`src/rtl/reg_ctx_ctrl_pkg.sv`:
```
// Shared types for the register-context controller: bank FSM encoding and drain helpers.
package reg_ctx_ctrl_pkg;

   localparam int unsigned WORD_BITS_DEF     = 32;
   localparam int unsigned REG_ADDR_BITS_DEF = 5;
   localparam int unsigned DRAIN_CNT_BITS    = 4;

   typedef enum logic [1:0] {
      CTX_FRONT     = 2'd0,
      CTX_DRAIN_IN  = 2'd1,
      CTX_SHADOW    = 2'd2,
      CTX_DRAIN_OUT = 2'd3
   } ctxState_t;

   // A cycle counts toward the drain only when nothing is in flight anywhere near writeback.
   function automatic logic drainIdle(input logic pipeBusy, input logic aluValid,
                                      input logic ldValid, input logic dstValid);
      return !(pipeBusy | aluValid | ldValid | dstValid);
   endfunction

endpackage

```
`src/rtl/reg_ctx_ctrl_if.sv`:
```
// Writeback-to-register-file bus: two writeback sources in, one register-file write port out.
interface reg_ctx_ctrl_if #(
   parameter int unsigned WORD_BITS     = 32,
   parameter int unsigned REG_ADDR_BITS = 5
);

   logic                     iAluWbValid;
   logic [REG_ADDR_BITS-1:0] iAluWbAddr;
   logic [WORD_BITS-1:0]     iAluWbVal;
   logic                     iLdWbValid;
   logic [REG_ADDR_BITS-1:0] iLdWbAddr;
   logic [WORD_BITS-1:0]     iLdWbVal;
   logic                     oLdWbReady;
   logic [REG_ADDR_BITS-1:0] oDstAddr;
   logic [WORD_BITS-1:0]     oDstVal;
   logic                     oDstValid;

   modport master (
      output iAluWbValid, iAluWbAddr, iAluWbVal,
      output iLdWbValid, iLdWbAddr, iLdWbVal,
      input  oLdWbReady,
      input  oDstAddr, oDstVal, oDstValid
   );

   modport slave (
      input  iAluWbValid, iAluWbAddr, iAluWbVal,
      input  iLdWbValid, iLdWbAddr, iLdWbVal,
      output oLdWbReady,
      output oDstAddr, oDstVal, oDstValid
   );

endinterface

```
`src/rtl/reg_wb_arb.sv`:
```
// Fixed-priority write-port arbiter: ALU beats load, winner registered onto the file write port.
module reg_wb_arb #(
   parameter int unsigned WORD_BITS     = 32,
   parameter int unsigned REG_ADDR_BITS = 5
) (
   input  logic                     clk,
   input  logic                     rst,
   input  logic                     iAluValid,
   input  logic [REG_ADDR_BITS-1:0] iAluAddr,
   input  logic [WORD_BITS-1:0]     iAluVal,
   input  logic                     iLdValid,
   input  logic [REG_ADDR_BITS-1:0] iLdAddr,
   input  logic [WORD_BITS-1:0]     iLdVal,
   output logic                     oLdReady,
   output logic [REG_ADDR_BITS-1:0] oDstAddr,
   output logic [WORD_BITS-1:0]     oDstVal,
   output logic                     oDstValid
);

   logic                     selValid;
   logic [REG_ADDR_BITS-1:0] selAddr;
   logic [WORD_BITS-1:0]     selVal;

   // The ALU has no backpressure, so a colliding load simply waits a cycle.
   assign oLdReady = iLdValid & ~iAluValid;

   always_comb begin
      selValid = 1'b0;
      selAddr  = '0;
      selVal   = '0;
      if (iAluValid) begin
         selValid = 1'b1;
         selAddr  = iAluAddr;
         selVal   = iAluVal;
      end else if (iLdValid) begin
         selValid = 1'b1;
         selAddr  = iLdAddr;
         selVal   = iLdVal;
      end
   end

   always_ff @(posedge clk or posedge rst) begin
      if (rst) begin
         oDstAddr  <= '0;
         oDstVal   <= '0;
         oDstValid <= 1'b0;
      end else begin
         // r0 is hard-wired zero: the write is consumed but never reaches the file.
         oDstValid <= selValid && (selAddr != '0);
         if (selValid) begin
            oDstAddr <= selAddr;
            oDstVal  <= selVal;
         end
      end
   end

endmodule

```
`src/rtl/reg_ctx_ctrl.sv`:
```
// Register-file context controller: write-port arbitration plus front/shadow bank switching.
// Optional status outputs (IRQ count, context error) are built when REG_CTX_STATUS_EN is defined.
module reg_ctx_ctrl
   import reg_ctx_ctrl_pkg::*;
#(
   parameter int unsigned WORD_BITS     = WORD_BITS_DEF,
   parameter int unsigned REG_ADDR_BITS = REG_ADDR_BITS_DEF,
   parameter int unsigned DRAIN_MIN     = 2
) (
   input  logic               clk,
   input  logic               rst,
   reg_ctx_ctrl_if.slave      wb,
   input  logic               iPipeBusy,
   input  logic               iIrqReq,
   input  logic               iEret,
   output logic               oShadowSwitch,
   output logic               oStall,
   output logic               oIrqAck,
   output logic               oEretAck
`ifdef REG_CTX_STATUS_EN
   ,
   output logic [7:0]         oIrqCount,
   output logic [0:0]         oCtxErr
`endif
);

   localparam logic [DRAIN_CNT_BITS-1:0] DRAIN_LAST = DRAIN_CNT_BITS'(DRAIN_MIN - 1);

   ctxState_t                 state;
   logic [DRAIN_CNT_BITS-1:0] drainCnt;
   logic                      idle;
   logic                      draining;
   logic                      drainDone;

   reg_wb_arb #(
      .WORD_BITS     (WORD_BITS),
      .REG_ADDR_BITS (REG_ADDR_BITS)
   ) uArb (
      .clk       (clk),
      .rst       (rst),
      .iAluValid (wb.iAluWbValid),
      .iAluAddr  (wb.iAluWbAddr),
      .iAluVal   (wb.iAluWbVal),
      .iLdValid  (wb.iLdWbValid),
      .iLdAddr   (wb.iLdWbAddr),
      .iLdVal    (wb.iLdWbVal),
      .oLdReady  (wb.oLdWbReady),
      .oDstAddr  (wb.oDstAddr),
      .oDstVal   (wb.oDstVal),
      .oDstValid (wb.oDstValid)
   );

   assign idle      = drainIdle(iPipeBusy, wb.iAluWbValid, wb.iLdWbValid, wb.oDstValid);
   assign draining  = (state == CTX_DRAIN_IN) || (state == CTX_DRAIN_OUT);
   // The edge that completes DRAIN_MIN idle cycles is the switch edge itself.
   assign drainDone = draining && idle && (drainCnt == DRAIN_LAST);

   always_ff @(posedge clk or posedge rst) begin
      if (rst) begin
         state         <= CTX_FRONT;
         drainCnt      <= '0;
         oShadowSwitch <= 1'b0;
         oStall        <= 1'b0;
         oIrqAck       <= 1'b0;
         oEretAck      <= 1'b0;
      end else begin
         oIrqAck  <= 1'b0;
         oEretAck <= 1'b0;
         unique case (state)
            CTX_FRONT: begin
               if (iIrqReq) begin
                  state    <= CTX_DRAIN_IN;
                  oStall   <= 1'b1;
                  drainCnt <= '0;
               end
            end
            CTX_SHADOW: begin
               if (iEret) begin
                  state    <= CTX_DRAIN_OUT;
                  oStall   <= 1'b1;
                  drainCnt <= '0;
               end
            end
            CTX_DRAIN_IN, CTX_DRAIN_OUT: begin
               if (!idle) begin
                  drainCnt <= '0;
               end else if (drainDone) begin
                  drainCnt      <= '0;
                  oStall        <= 1'b0;
                  oShadowSwitch <= (state == CTX_DRAIN_IN);
                  if (state == CTX_DRAIN_IN) begin
                     state   <= CTX_SHADOW;
                     oIrqAck <= 1'b1;
                  end else begin
                     state    <= CTX_FRONT;
                     oEretAck <= 1'b1;
                  end
               end else begin
                  drainCnt <= drainCnt + 1'b1;
               end
            end
         endcase
      end
   end

`ifdef REG_CTX_STATUS_EN
   logic enterShadow;

   assign enterShadow = drainDone && (state == CTX_DRAIN_IN);

   always_ff @(posedge clk or posedge rst) begin
      if (rst) begin
         oIrqCount <= '0;
         oCtxErr   <= '0;
      end else begin
         if (enterShadow && (oIrqCount != 8'hFF)) begin
            oIrqCount <= oIrqCount + 8'd1;
         end
         // Sticky: a return with no context saved, or an attempted nested interrupt.
         if (((state == CTX_FRONT) && iEret) || ((state == CTX_SHADOW) && iIrqReq)) begin
            oCtxErr <= 1'b1;
         end
      end
   end
`endif

endmodule

```
`src/flat_wrapper.sv`:
```
// flat-port wrapper written by rule: the top's interface ports become plain ports
module reg_ctx_ctrl_flat import reg_ctx_ctrl_pkg::*;
#(
   parameter int unsigned WORD_BITS     = WORD_BITS_DEF,
   parameter int unsigned REG_ADDR_BITS = REG_ADDR_BITS_DEF,
   parameter int unsigned DRAIN_MIN     = 2
)
  (clk, rst, iPipeBusy, iIrqReq, iEret, oShadowSwitch, oStall, oIrqAck, oEretAck, wb_iAluWbValid, wb_iAluWbAddr, wb_iAluWbVal, wb_iLdWbValid, wb_iLdWbAddr, wb_iLdWbVal, wb_oLdWbReady, wb_oDstAddr, wb_oDstVal, wb_oDstValid);
  reg_ctx_ctrl_if #(.WORD_BITS(WORD_BITS), .REG_ADDR_BITS(REG_ADDR_BITS)) wb_i ();
  input  logic clk;
  input  logic rst;
  input  logic iPipeBusy;
  input  logic iIrqReq;
  input  logic iEret;
  output logic oShadowSwitch;
  output logic oStall;
  output logic oIrqAck;
  output logic oEretAck;
  input wire logic [$bits(wb_i.iAluWbValid)-1:0] wb_iAluWbValid;
  input wire logic [$bits(wb_i.iAluWbAddr)-1:0] wb_iAluWbAddr;
  input wire logic [$bits(wb_i.iAluWbVal)-1:0] wb_iAluWbVal;
  input wire logic [$bits(wb_i.iLdWbValid)-1:0] wb_iLdWbValid;
  input wire logic [$bits(wb_i.iLdWbAddr)-1:0] wb_iLdWbAddr;
  input wire logic [$bits(wb_i.iLdWbVal)-1:0] wb_iLdWbVal;
  output wire logic [$bits(wb_i.oLdWbReady)-1:0] wb_oLdWbReady;
  output wire logic [$bits(wb_i.oDstAddr)-1:0] wb_oDstAddr;
  output wire logic [$bits(wb_i.oDstVal)-1:0] wb_oDstVal;
  output wire logic [$bits(wb_i.oDstValid)-1:0] wb_oDstValid;
  assign wb_i.iAluWbValid = wb_iAluWbValid;
  assign wb_i.iAluWbAddr = wb_iAluWbAddr;
  assign wb_i.iAluWbVal = wb_iAluWbVal;
  assign wb_i.iLdWbValid = wb_iLdWbValid;
  assign wb_i.iLdWbAddr = wb_iLdWbAddr;
  assign wb_i.iLdWbVal = wb_iLdWbVal;
  assign wb_oLdWbReady = wb_i.oLdWbReady;
  assign wb_oDstAddr = wb_i.oDstAddr;
  assign wb_oDstVal = wb_i.oDstVal;
  assign wb_oDstValid = wb_i.oDstValid;
  reg_ctx_ctrl #(.WORD_BITS(WORD_BITS), .REG_ADDR_BITS(REG_ADDR_BITS), .DRAIN_MIN(DRAIN_MIN)) u_core (.clk(clk), .rst(rst), .wb(wb_i), .iPipeBusy(iPipeBusy), .iIrqReq(iIrqReq), .iEret(iEret), .oShadowSwitch(oShadowSwitch), .oStall(oStall), .oIrqAck(oIrqAck), .oEretAck(oEretAck));
endmodule
```
`config.mk`:
```
export PLATFORM = asap7
export DESIGN_NAME = reg_ctx_ctrl_flat
export DESIGN_NICKNAME = d
export VERILOG_FILES = /design/src/rtl/reg_ctx_ctrl_pkg.sv /design/src/rtl/reg_ctx_ctrl_if.sv /design/src/rtl/reg_wb_arb.sv /design/src/rtl/reg_ctx_ctrl.sv /design/src/flat_wrapper.sv
export SDC_FILE = /design/constraint.sdc
export NUM_CORES = 1
export LEC_CHECK = 0
export BUFFER_PORTS_ARGS = -buffer_cell BUFx4_ASAP7_75t_R
export CAP_MARGIN = 20
export CELL_PAD_IN_SITES_DETAIL_PLACEMENT = 0
export CELL_PAD_IN_SITES_GLOBAL_PLACEMENT = 2
export CORE_MARGIN = 2.5
export CORE_UTILIZATION = 32
export CORNER = TC
export DETAILED_ROUTE_END_ITERATION = 8
export PLACE_DENSITY_LB_ADDON = 0.3
export SYNTH_ARGS = -nofsm -noshare
export SYNTH_HDL_FRONTEND = slang
export SYNTH_HIERARCHICAL = 1
export SYNTH_MINIMUM_KEEP_SIZE = 0
export SYNTH_SLANG_ARGS = --single-unit
```
`constraint.sdc`:
```
# times in ps, capacitances in fF
create_clock -name clk -period 360 [get_ports clk]
set_input_delay 0 -clock clk [delete_from_list [all_inputs] [get_ports clk]]
set_output_delay 0 -clock clk [all_outputs]
set_load 2 [all_outputs]
```
==> results of run 1 <==
[placed cells by master (no fill, tap or decap), types with 2 or more instances in the layout]
cell type | Yosys | routed
BUFx2 | 11 | 102
TIEHIx1 | 2 | 47
OR3x1 | 39 | 39
OA21x2 | 37 | 37
OR4x2 | 2 | 2
DFFASRHQNx1 | 47 | 47
OA211x2 | 3 | 3
AND4x1 | 2 | 2
NOR2x1 | 40 | 40
BUFx3 | 0 | 4
OR2x2 | 3 | 3
AND2x2 | 39 | 39
NAND2x1 | 3 | 3
AO21x1 | 6 | 6
INVx1 | 52 | 52
BUFx4 | 0 | 128
[logic make-up after synthesis]
family / Yosys count
buf+inv: 68
compound gates: 48
xor+xnor: 1
flops: 47
simple gates: 133
other cells: 2
[power by group through the flow]
| stage | registers, uW | clock network [uW] | logic [uW] |
|---|---|---|---|
| floorplan | 148 | 0 | 65.0 |
| global placement | 149 | 0 | 114 |
| detailed placement | 149 | 0 | 114 |
| CTS | 145 | 94.5 | 132 |
| global route | 146 | 97.3 | 140 |
| finish | 145 | 91.5 | 133 |
[state kept, by name (all words and copies together), names as in the netlist]
register and count:
u_core/state 2, u_core/uArb/oDstAddr 5, u_core/uArb/oDstVal 32, u_core/oEretAck 1, u_core/uArb/oDstValid 1, u_core/drainCnt 4, u_core/oShadowSwitch 1, u_core/oIrqAck 1
[through the flow]
step                      total power, uW  instances  setup WS [ps]  hold WS (ps)
after global placement                263        535            123          28.3
after floorplan                       213        344            127         -2.41
after global routing                  383        645            117        0.0877
after detailed placement              263        535            123          28.2
after CTS                             371        632            125        0.0262
final                                 369        645            124          1.73
[how the worst max path moves through the flow]
| stage | start | to | cells past startpoint |
|---|---|---|---|
| after global routing | u_core/uArb/oDstValid | u_core/state[1] | 4 |
| after CTS | u_core/uArb/oDstValid | u_core/state[1] | 4 |
| after detailed placement | wb_iLdWbValid | u_core/state[1] | 4 |
| after global placement | wb_iLdWbValid | u_core/state[1] | 4 |
| after floorplan | u_core/uArb/oDstValid | u_core/state[1] | 4 |
| final | u_core/uArb/oDstValid | u_core/state[1] | 4 |
[per-layer routing]
| layer | vias up | wire, um |
|---|---|---|
| M7 | - | 0 |
| M6 | 0 | 0 |
| M4 | 85 | 117 |
| M1 | 1417 | - |
| M2 | 1825 | 428 |
| M5 | 0 | 119 |
| M3 | 211 | 525 |
[worst register-to-register path: cells and delay by family (launching register included)]
kind	cells	stage delay, ps
XOR/XNOR	1	39
buffers and inverters	1	14
flip-flops	1	59
AND/OR/NAND/NOR	2	111
[layout make-up]
type,count,area (um^2)
tie cells,47,2.06
fillers,667,55.7
clock inverters,2,0.190
flip-flops and latches,47,17.8
inverters,52,2.27
clock buffers,6,0.685
repair buffers,229,20.3
well taps,80,2.33
multi-input cells,182,17.0
[what timing repair did]
| action | CTS | global route |
|---|---|---|
| hold buffers | 89 | 13 |
| hold endpoints to repair | 89 | 13 |
| setup endpoints to repair | 0 | 0 |
==> results.json, run 1 <==
{
  "synthAdderAreaFrac_pct": 0,
  "synth_cells": 299,
  "grt_use_total_pct": 5.44,
  "ys_ff_latch": 47,
  "initial_core_util_pct": 32.7,
  "cts_tree": "built",
  "required_ps": 407,
  "drive_above_1_share_pct": 57.3,
  "yosys.cell_types.count": 25,
  "postPlaceCellArea_um2": 54.4,
  "finalCritPeriodShare_pct": 65.5,
  "p_seq_share_pct": 39.2,
  "rsz0062_at_grt": "no",
  "num_vias": 3538,
  "yosys-top-cells-area": "DFFASRHQNx1, OA21x2, NOR2x1",
  "cts-resized-gates": 0,
  "netlist_area_um2": 38.8,
  "power_density_nw_per_um2": 5890,
  "drc": 0,
  "setup_violations": 0,
  "synth_top_area_cell": "DFFASRHQNx1",
  "die_x_um": 16.0,
  "critPathArrivalTime_ps": 283,
  "grt.m4_usage_pct": 2.72,
  "worst_pin_slew_ps": 141,
  "clkLatencyLatePin_ps": 60,
  "crit_buf_inv": 1,
  "cp_top_family": "simple AND/OR/NAND/NOR gates",
  "yosysWarnings": 34,
  "synth-compound-area-share_pct": 12.9,
  "grt_pass1_vias": 3446,
  "status": "completed",
  "vias_per_cell": 5.49,
  "timing.fmax_ghz": 4.24,
  "cap_violations": 0,
  "endpoint_kind": "flip-flop",
  "use_m3_pct": 10.1,
  "die_y_um": 16.0,
  "ir_drop_uv": 2390,
  "hp-start": "wb_iAluWbVal[8]",
  "synth_xor_area_share_pct": 0.414,
  "synth_comb_area_leader": "simple AND/OR/NAND/NOR gates",
  "wire_per_inst_um": 1.85,
  "htree_levels": 2,
  "reg2regPathDepth": 4,
  "postCtsSetupBuffers": 0,
  "hold_viol": 0,
  "power.share.clock_pct": 24.8,
  "max_stage_delay_ps": 59,
  "grt_max_degree": 49,
  "r2r-end": "u_core/state[1]",
  "grt_pass1_wl_mm": 1.82,
  "power_frac_comb_pct": 36.0,
  "p_leak_uw": 0.0484,
  "synth_top_cells_by_count": "INVx1, DFFASRHQNx1, NOR2x1",
  "grt_overflow_total": 0,
  "crit_chain": "INVx1 > OR5x1 > OR4x2 > XOR2x2",
  "ant_nets": 0,
  "start_kind": "flip-flop",
  "slew_violations": 0,
  "grt.busiest_layer": "M2",
  "first_iter_violations": 88,
  "globalRoutem2Util_pct": 10.7,
  "swShare_pct": 30.7,
  "clk_path_buf_depth": 2,
  "numPortBuffers": 123,
  "place_congestion": 0.523,
  "p_sw_uw": 113,
  "avgSynthCellArea_um2": 0.130,
  "synth_most_common_cell": "INVx1",
  "synth_simple_gate_area_share_pct": 30.6,
  "skew_ps": 1.70,
  "yosysSeqAreaShare_pct": 46.0,
  "fin_crit_ps": 236,
  "wirelength_mm": 1.19,
  "numCtsBuffers": 5,
  "hp-class": "input pin to flip-flop",
  "dp_hpwl_um": 873,
  "cp_max_fo": 3,
  "diodes": 0,
  "p_int_uw": 256,
  "slew_headroom_pct": 56.0,
  "layout.nets": 645,
  "hold_end": "u_core/uArb/oDstVal[8]",
  "async_flop_share_pct": 100,
  "first_pass_iters": 3,
  "cts_root_buf": "BUFx4",
  "tns_ps": 0,
  "fin_util_pct": 53.0,
  "rr_startpoint": "u_core/uArb/oDstValid",
  "clk_pin_slew_worst_paths_ps": 30,
  "die_area_um2": 256,
  "path_class": "flip-flop to flip-flop",
  "ys.flop_type": "DFFASRHQNx1",
  "row_count": 40,
  "cp_slowest_cell": "DFFASRHQNx1",
  "core_area_um2": 118,
  "synth_top_area_share_pct": 46.0,
  "ff2ff_setup_slack_ps": 124,
  "design_area_um2": 62.7,
  "cts_sinks": 47,
  "pin_count": 124,
  "areaGrowthSynthToFinish_pct": 61.8,
  "hold_depth": 4
}
Power figures use the tool's default switching activity.
==> run 2: changes to the inputs <==
--- a/config.mk
+++ b/config.mk
@@ -10,7 +10,7 @@
 export CELL_PAD_IN_SITES_DETAIL_PLACEMENT = 0
 export CELL_PAD_IN_SITES_GLOBAL_PLACEMENT = 2
 export CORE_MARGIN = 2.5
-export CORE_UTILIZATION = 32
+export CORE_UTILIZATION = 30
 export CORNER = TC
 export DETAILED_ROUTE_END_ITERATION = 8
 export PLACE_DENSITY_LB_ADDON = 0.3
==> constraint.sdc (replaced) <==
# times in ps, capacitances in fF
create_clock -name clk -period 220 [get_ports clk]
set_input_delay 0 -clock clk [delete_from_list [all_inputs] [get_ports clk]]
set_output_delay 0 -clock clk [all_outputs]
set_load 2 [all_outputs]
==> results.json, run 2 (same netlist as run 1, synthesis figures left out) <==
{
  "grt_max_degree": 78,
  "cts_sinks": 47,
  "worst_hold_slack_ps": 1.90,
  "final_cell_count_no_fill": 649,
  "r2r-end": "u_core/state[1]",
  "areaGrowthSynthToFinish_pct": 63.5,
  "hp-class": "input pin to flip-flop",
  "reg_top3": "u_core/uArb/oDstVal x32, u_core/uArb/oDstAddr x5, u_core/drainCnt x4",
  "power.share.clock_pct": 25.7,
  "route.m3.wl_um": 504,
  "hold_end": "u_core/uArb/oDstVal[31]",
  "first_pass_iters": 2,
  "fin_crit_ps": 224,
  "clkLatencyLatePin_ps": 57,
  "ant_nets": 0,
  "clk_pin_slew_worst_paths_ps": 27,
  "wirelength_mm": 1.21,
  "grt_pass1_wl_mm": 1.84,
  "postPlaceCellArea_um2": 55.3,
  "hp-start": "wb_iAluWbVal[31]",
  "row_count": 41,
  "drc": 0,
  "power_frac_comb_pct": 35.5,
  "diodes": 0,
  "path_class": "flip-flop to flip-flop",
  "reg2regPathDepth": 4,
  "place_congestion": 0.534,
  "ff2ff_setup_slack_ps": -4,
  "swShare_pct": 29.1,
  "dp_slack_ps": -3.21,
  "rr_startpoint": "u_core/uArb/oDstValid",
  "top_register": "u_core/uArb/oDstVal",
  "p_leak_uw": 0.0501,
  "cp_max_fo": 3,
  "numCtsBuffers": 5,
  "failed_checks": "negative setup slack",
  "core_area_um2": 125,
  "clk_path_buf_depth": 2,
  "p_seq_share_pct": 38.8,
  "final_cell_mix": "BUFx4, BUFx2, INVx1, DFFASRHQNx1, TIEHIx1",
  "skew_ps": 3.24,
  "design_area_um2": 63.4,
  "pin_count": 124,
  "endpoint_kind": "flip-flop",
  "layout.nets": 647,
  "die_area_um2": 268,
  "dpl.cell_count": 544,
  "start_kind": "flip-flop",
  "htree_levels": 2,
  "initial_core_util_pct": 31.0,
  "vias_per_cell": 5.41,
  "wl_m4_um": 154,
  "m2Wirelength_um": 419,
  "slew_violations": 0,
  "setup_violations": 4,
  "cts_tree": "built",
  "cap_violations": 0,
  "required_ps": 261,
  "p_sw_uw": 178,
  "first_iter_violations": 37,
  "die_x_um": 16.4,
  "critPathArrivalTime_ps": 266,
  "timing.fmax_ghz": 4.46,
  "tns_ps": -9.52,
  "num_vias": 3512,
  "grt_pass1_vias": 3479,
  "setup_ws_ps": -4.37,
  "dp_hpwl_um": 861,
  "final_common_cell": "BUFx4",
  "hold_viol": 0,
  "power_density_nw_per_um2": 9650,
  "cts-resized-gates": 0,
  "largest_reg_flops": 32,
  "slew_headroom_pct": 60.8,
  "finalCritPeriodShare_pct": 102,
  "cts_root_buf": "BUFx4",
  "worst_pin_slew_ps": 125,
  "rsz0062_at_grt": "yes",
  "status": "finished with violations",
  "hold_depth": 4,
  "grt_use_total_pct": 5.43,
  "p_int_uw": 433,
  "drive_above_1_share_pct": 57.7,
  "wire_per_inst_um": 1.87,
  "ir_drop_uv": 4480,
  "die_y_um": 16.4,
  "numPortBuffers": 123,
  "grt_overflow_total": 0
}
-- run 2: area by class of cell --
class | count | area, um^2
Sequential cell | 47 | 17.8
Tie cell | 47 | 2.06
Inverter | 52 | 2.29
Fill cell | 714 | 61.6
Multi-Input combinational cell | 182 | 17.0
Tap cell | 82 | 2.39
Clock buffer | 8 | 0.933
Timing Repair Buffer | 231 | 20.8
-- run 2: worst max path at each step --
stage	start	end	slack, ps	cells after the start
detailed placement	u_core/uArb/oDstValid	u_core/state[1]	-3	4
global route	u_core/uArb/oDstValid	u_core/state[1]	-7	4
floorplan	u_core/uArb/oDstValid	u_core/oIrqAck	-5	5
CTS	u_core/uArb/oDstValid	u_core/state[1]	-3	4
finish	u_core/uArb/oDstValid	u_core/state[1]	-4	4
global placement	u_core/uArb/oDstValid	u_core/state[1]	-2	4
-- run 2: worst max-delay path, stage by stage (launching register included) --
cell         delay (ps)
DFFASRHQNx1          62
INVx2                11
OR5x1                47
OR4x2                51
XOR2x2               36
-- run 2: metal layers --
layer  global-route usage (%)  vias to the layer above
M7                          0                        -
M6                          0                        0
M5                       3.53                        2
M4                       3.50                       77
M1                          -                     1421
M3                       9.69                      199
M2                       10.3                     1813
-- run 2: timing repair --
action                                  CTS  global route
hold buffers                             83            12
endpoints found under the setup margin    1             6
hold endpoints to repair                 86            12
setup buffers                             1             1
pin swaps                                 1             4
-- run 2: power by group through the flow --
stage / logic (uW) / registers, uW / clock network (uW)
4_1_cts: 215 / 237 / 162
3_5_place_dp: 189 / 243 / 0
6_report: 217 / 237 / 157
5_1_grt: 229 / 238 / 169
3_3_place_gp: 189 / 243 / 0
2_1_floorplan: 106 / 242 / 0
-- run 2: through the flow --
stage	util, %	total power, uW
finish	50.7	611
global route	50.7	637
CTS	49.9	615
detailed placement	44.2	432
global placement	44.2	432
floorplan	-	348
==> run 3: changes to the inputs <==
--- a/config.mk
+++ b/config.mk
@@ -9,8 +9,7 @@
 export CAP_MARGIN = 20
 export CELL_PAD_IN_SITES_DETAIL_PLACEMENT = 0
 export CELL_PAD_IN_SITES_GLOBAL_PLACEMENT = 2
-export CORE_MARGIN = 2.5
-export CORE_UTILIZATION = 30
+export CORE_UTILIZATION = 32
 export CORNER = TC
 export DETAILED_ROUTE_END_ITERATION = 8
 export PLACE_DENSITY_LB_ADDON = 0.3
==> constraint.sdc (replaced) <==
# times in ps, capacitances in fF
create_clock -name clk -period 280 [get_ports clk]
set_input_delay 0 -clock clk [delete_from_list [all_inputs] [get_ports clk]]
set_output_delay 0 -clock clk [all_outputs]
set_load 2 [all_outputs]
==> results.json, run 3 (same netlist as run 1, synthesis figures left out) <==
{
  "power_density_nw_per_um2": 7650,
  "finalCritPeriodShare_pct": 84.0,
  "cp-startpoint": "u_core/uArb/oDstValid",
  "crit_buf_inv": 1,
  "htree_levels": 2,
  "setup_violations": 0,
  "r2r-end": "u_core/state[1]",
  "start_kind": "flip-flop",
  "die_x_um": 13.0,
  "rr_startpoint": "u_core/uArb/oDstValid",
  "drc": 0,
  "grt_use_total_pct": 7.15,
  "wirelength_um": 976,
  "worst_pin_slew_ps": 161,
  "p_leak_uw": 0.0492,
  "clk_pin_slew_worst_paths_ps": 28,
  "initial_core_util_pct": 32.7,
  "die_area_um2": 169,
  "cp_max_fo": 3,
  "postPlaceCellArea_um2": 54.6,
  "cts_tree": "built",
  "timing.fmax_ghz": 4.25,
  "tns_ps": 0,
  "num_vias": 3481,
  "crit_chain": "INVx1 > OR5x1 > OR4x2 > XOR2x2",
  "top_register": "u_core/uArb/oDstVal",
  "drive_above_1_share_pct": 57.7,
  "place_congestion": 0.520,
  "numCtsBuffers": 5,
  "max_stage_delay_ps": 59,
  "ant_nets": 0,
  "hp-class": "input pin to flip-flop",
  "endpoint": "u_core/state[1]",
  "grt_pass1_vias": 3592,
  "ir_drop_uv": 3790,
  "row_count": 40,
  "status": "completed",
  "skew_ps": 3.39,
  "path_class": "flip-flop to flip-flop",
  "clkLatencyLatePin_ps": 59,
  "die_y_um": 13.0,
  "clk_path_buf_depth": 2,
  "areaGrowthSynthToFinish_pct": 63.3,
  "final_cell_mix": "BUFx4, BUFx2, INVx1, DFFASRHQNx1, TIEHIx1",
  "first_pass_iters": 4,
  "cp_slowest_cell": "DFFASRHQNx1",
  "diodes": 0,
  "cts_root_buf": "BUFx4",
  "core_area_um2": 118,
  "hold_viol": 0,
  "critical_path_cell_count": 4,
  "first_iter_violations": 64,
  "design_area_um2": 63.3,
  "ff2ff_setup_slack_ps": 45,
  "largest_reg_flops": 32,
  "wire_per_inst_um": 1.50,
  "endpoint_kind": "flip-flop",
  "cap_violations": 0,
  "slew_violations": 0,
  "reg2regPathDepth": 4,
  "pin_count": 124,
  "grt_overflow_total": 0,
  "grt_pass1_wl_mm": 1.55,
  "grt_max_degree": 78,
  "rsz0062_at_grt": "no",
  "critPathArrivalTime_ps": 278,
  "fin_util_pct": 53.5,
  "worst_hold_slack_ps": 1.20,
  "fin_crit_ps": 235,
  "layout.nets": 650,
  "required_ps": 323,
  "vias_per_cell": 5.36,
  "cp_top_family": "simple AND/OR/NAND/NOR gates",
  "numPortBuffers": 123,
  "cts-resized-gates": 0,
  "final_common_cell": "BUFx4",
  "reg_top3": "u_core/uArb/oDstVal x32, u_core/uArb/oDstAddr x5, u_core/drainCnt x4",
  "cts_sinks": 47,
  "slew_headroom_pct": 49.8,
  "dp_hpwl_um": 684
}
## run 3: how the worst min path moves through the flow
stage               slack (ps)        startpoint  cells past startpoint                 endpoint
global route              0.02  wb_iAluWbVal[15]                      4  u_core/uArb/oDstVal[15]
global placement            29               rst                      2          u_core/oEretAck
CTS                       0.02  wb_iAluWbVal[24]                      4  u_core/uArb/oDstVal[24]
finish                       1     wb_iLdWbValid                      4     u_core/oShadowSwitch
floorplan                   -2               rst                      1       u_core/drainCnt[0]
detailed placement          29               rst                      2          u_core/oEretAck
## run 3: final cells by class
type	instances	area [um^2]
clock buffer	7	0.889
clock inverter	1	0.0729
fill	676	55.1
inverter	52	2.27
multi-input combinational	182	17.0
sequential	47	17.8
tap	80	2.33
tie	47	2.06
timing repair buffer	234	20.8
## run 3: stage by stage
stage / cells / setup WS [ps] / total power (uW)
after floorplan: 344 / 46.5 / 274
after global placement: 536 / 47.8 / 337
after detailed placement: 536 / 46.0 / 337
after CTS: 635 / 43.0 / 486
after global routing: 650 / 39.2 / 503
final: 650 / 44.9 / 484
## run 3: worst reg2reg max path, stage by stage, from the launching register on
cell and delay, ps:
DFFASRHQNx1 59, INVx1 14, OR5x1 52, OR4x2 56
XOR2x2 39
## run 3: power breakdown
part	total, uW	internal [uW]	switching [uW]
registers	186	175	11.6
clock network	126	60.8	65.4
logic	172	107	64.0
## run 3: routing by layer
layer	wire length, um	up-vias	track usage [%]
M1	-	1427	-
M2	352	1786	14.5
M3	465	185	14.5
M4	91	81	3.25
M5	66	2	2.87
M6	0	0	0
M7	0	-	0
## run 3: repair_timing
action                    in CTS  in global routing
hold endpoints to repair      64                 15
hold buffers                  91                 15
setup buffers                  0                  0
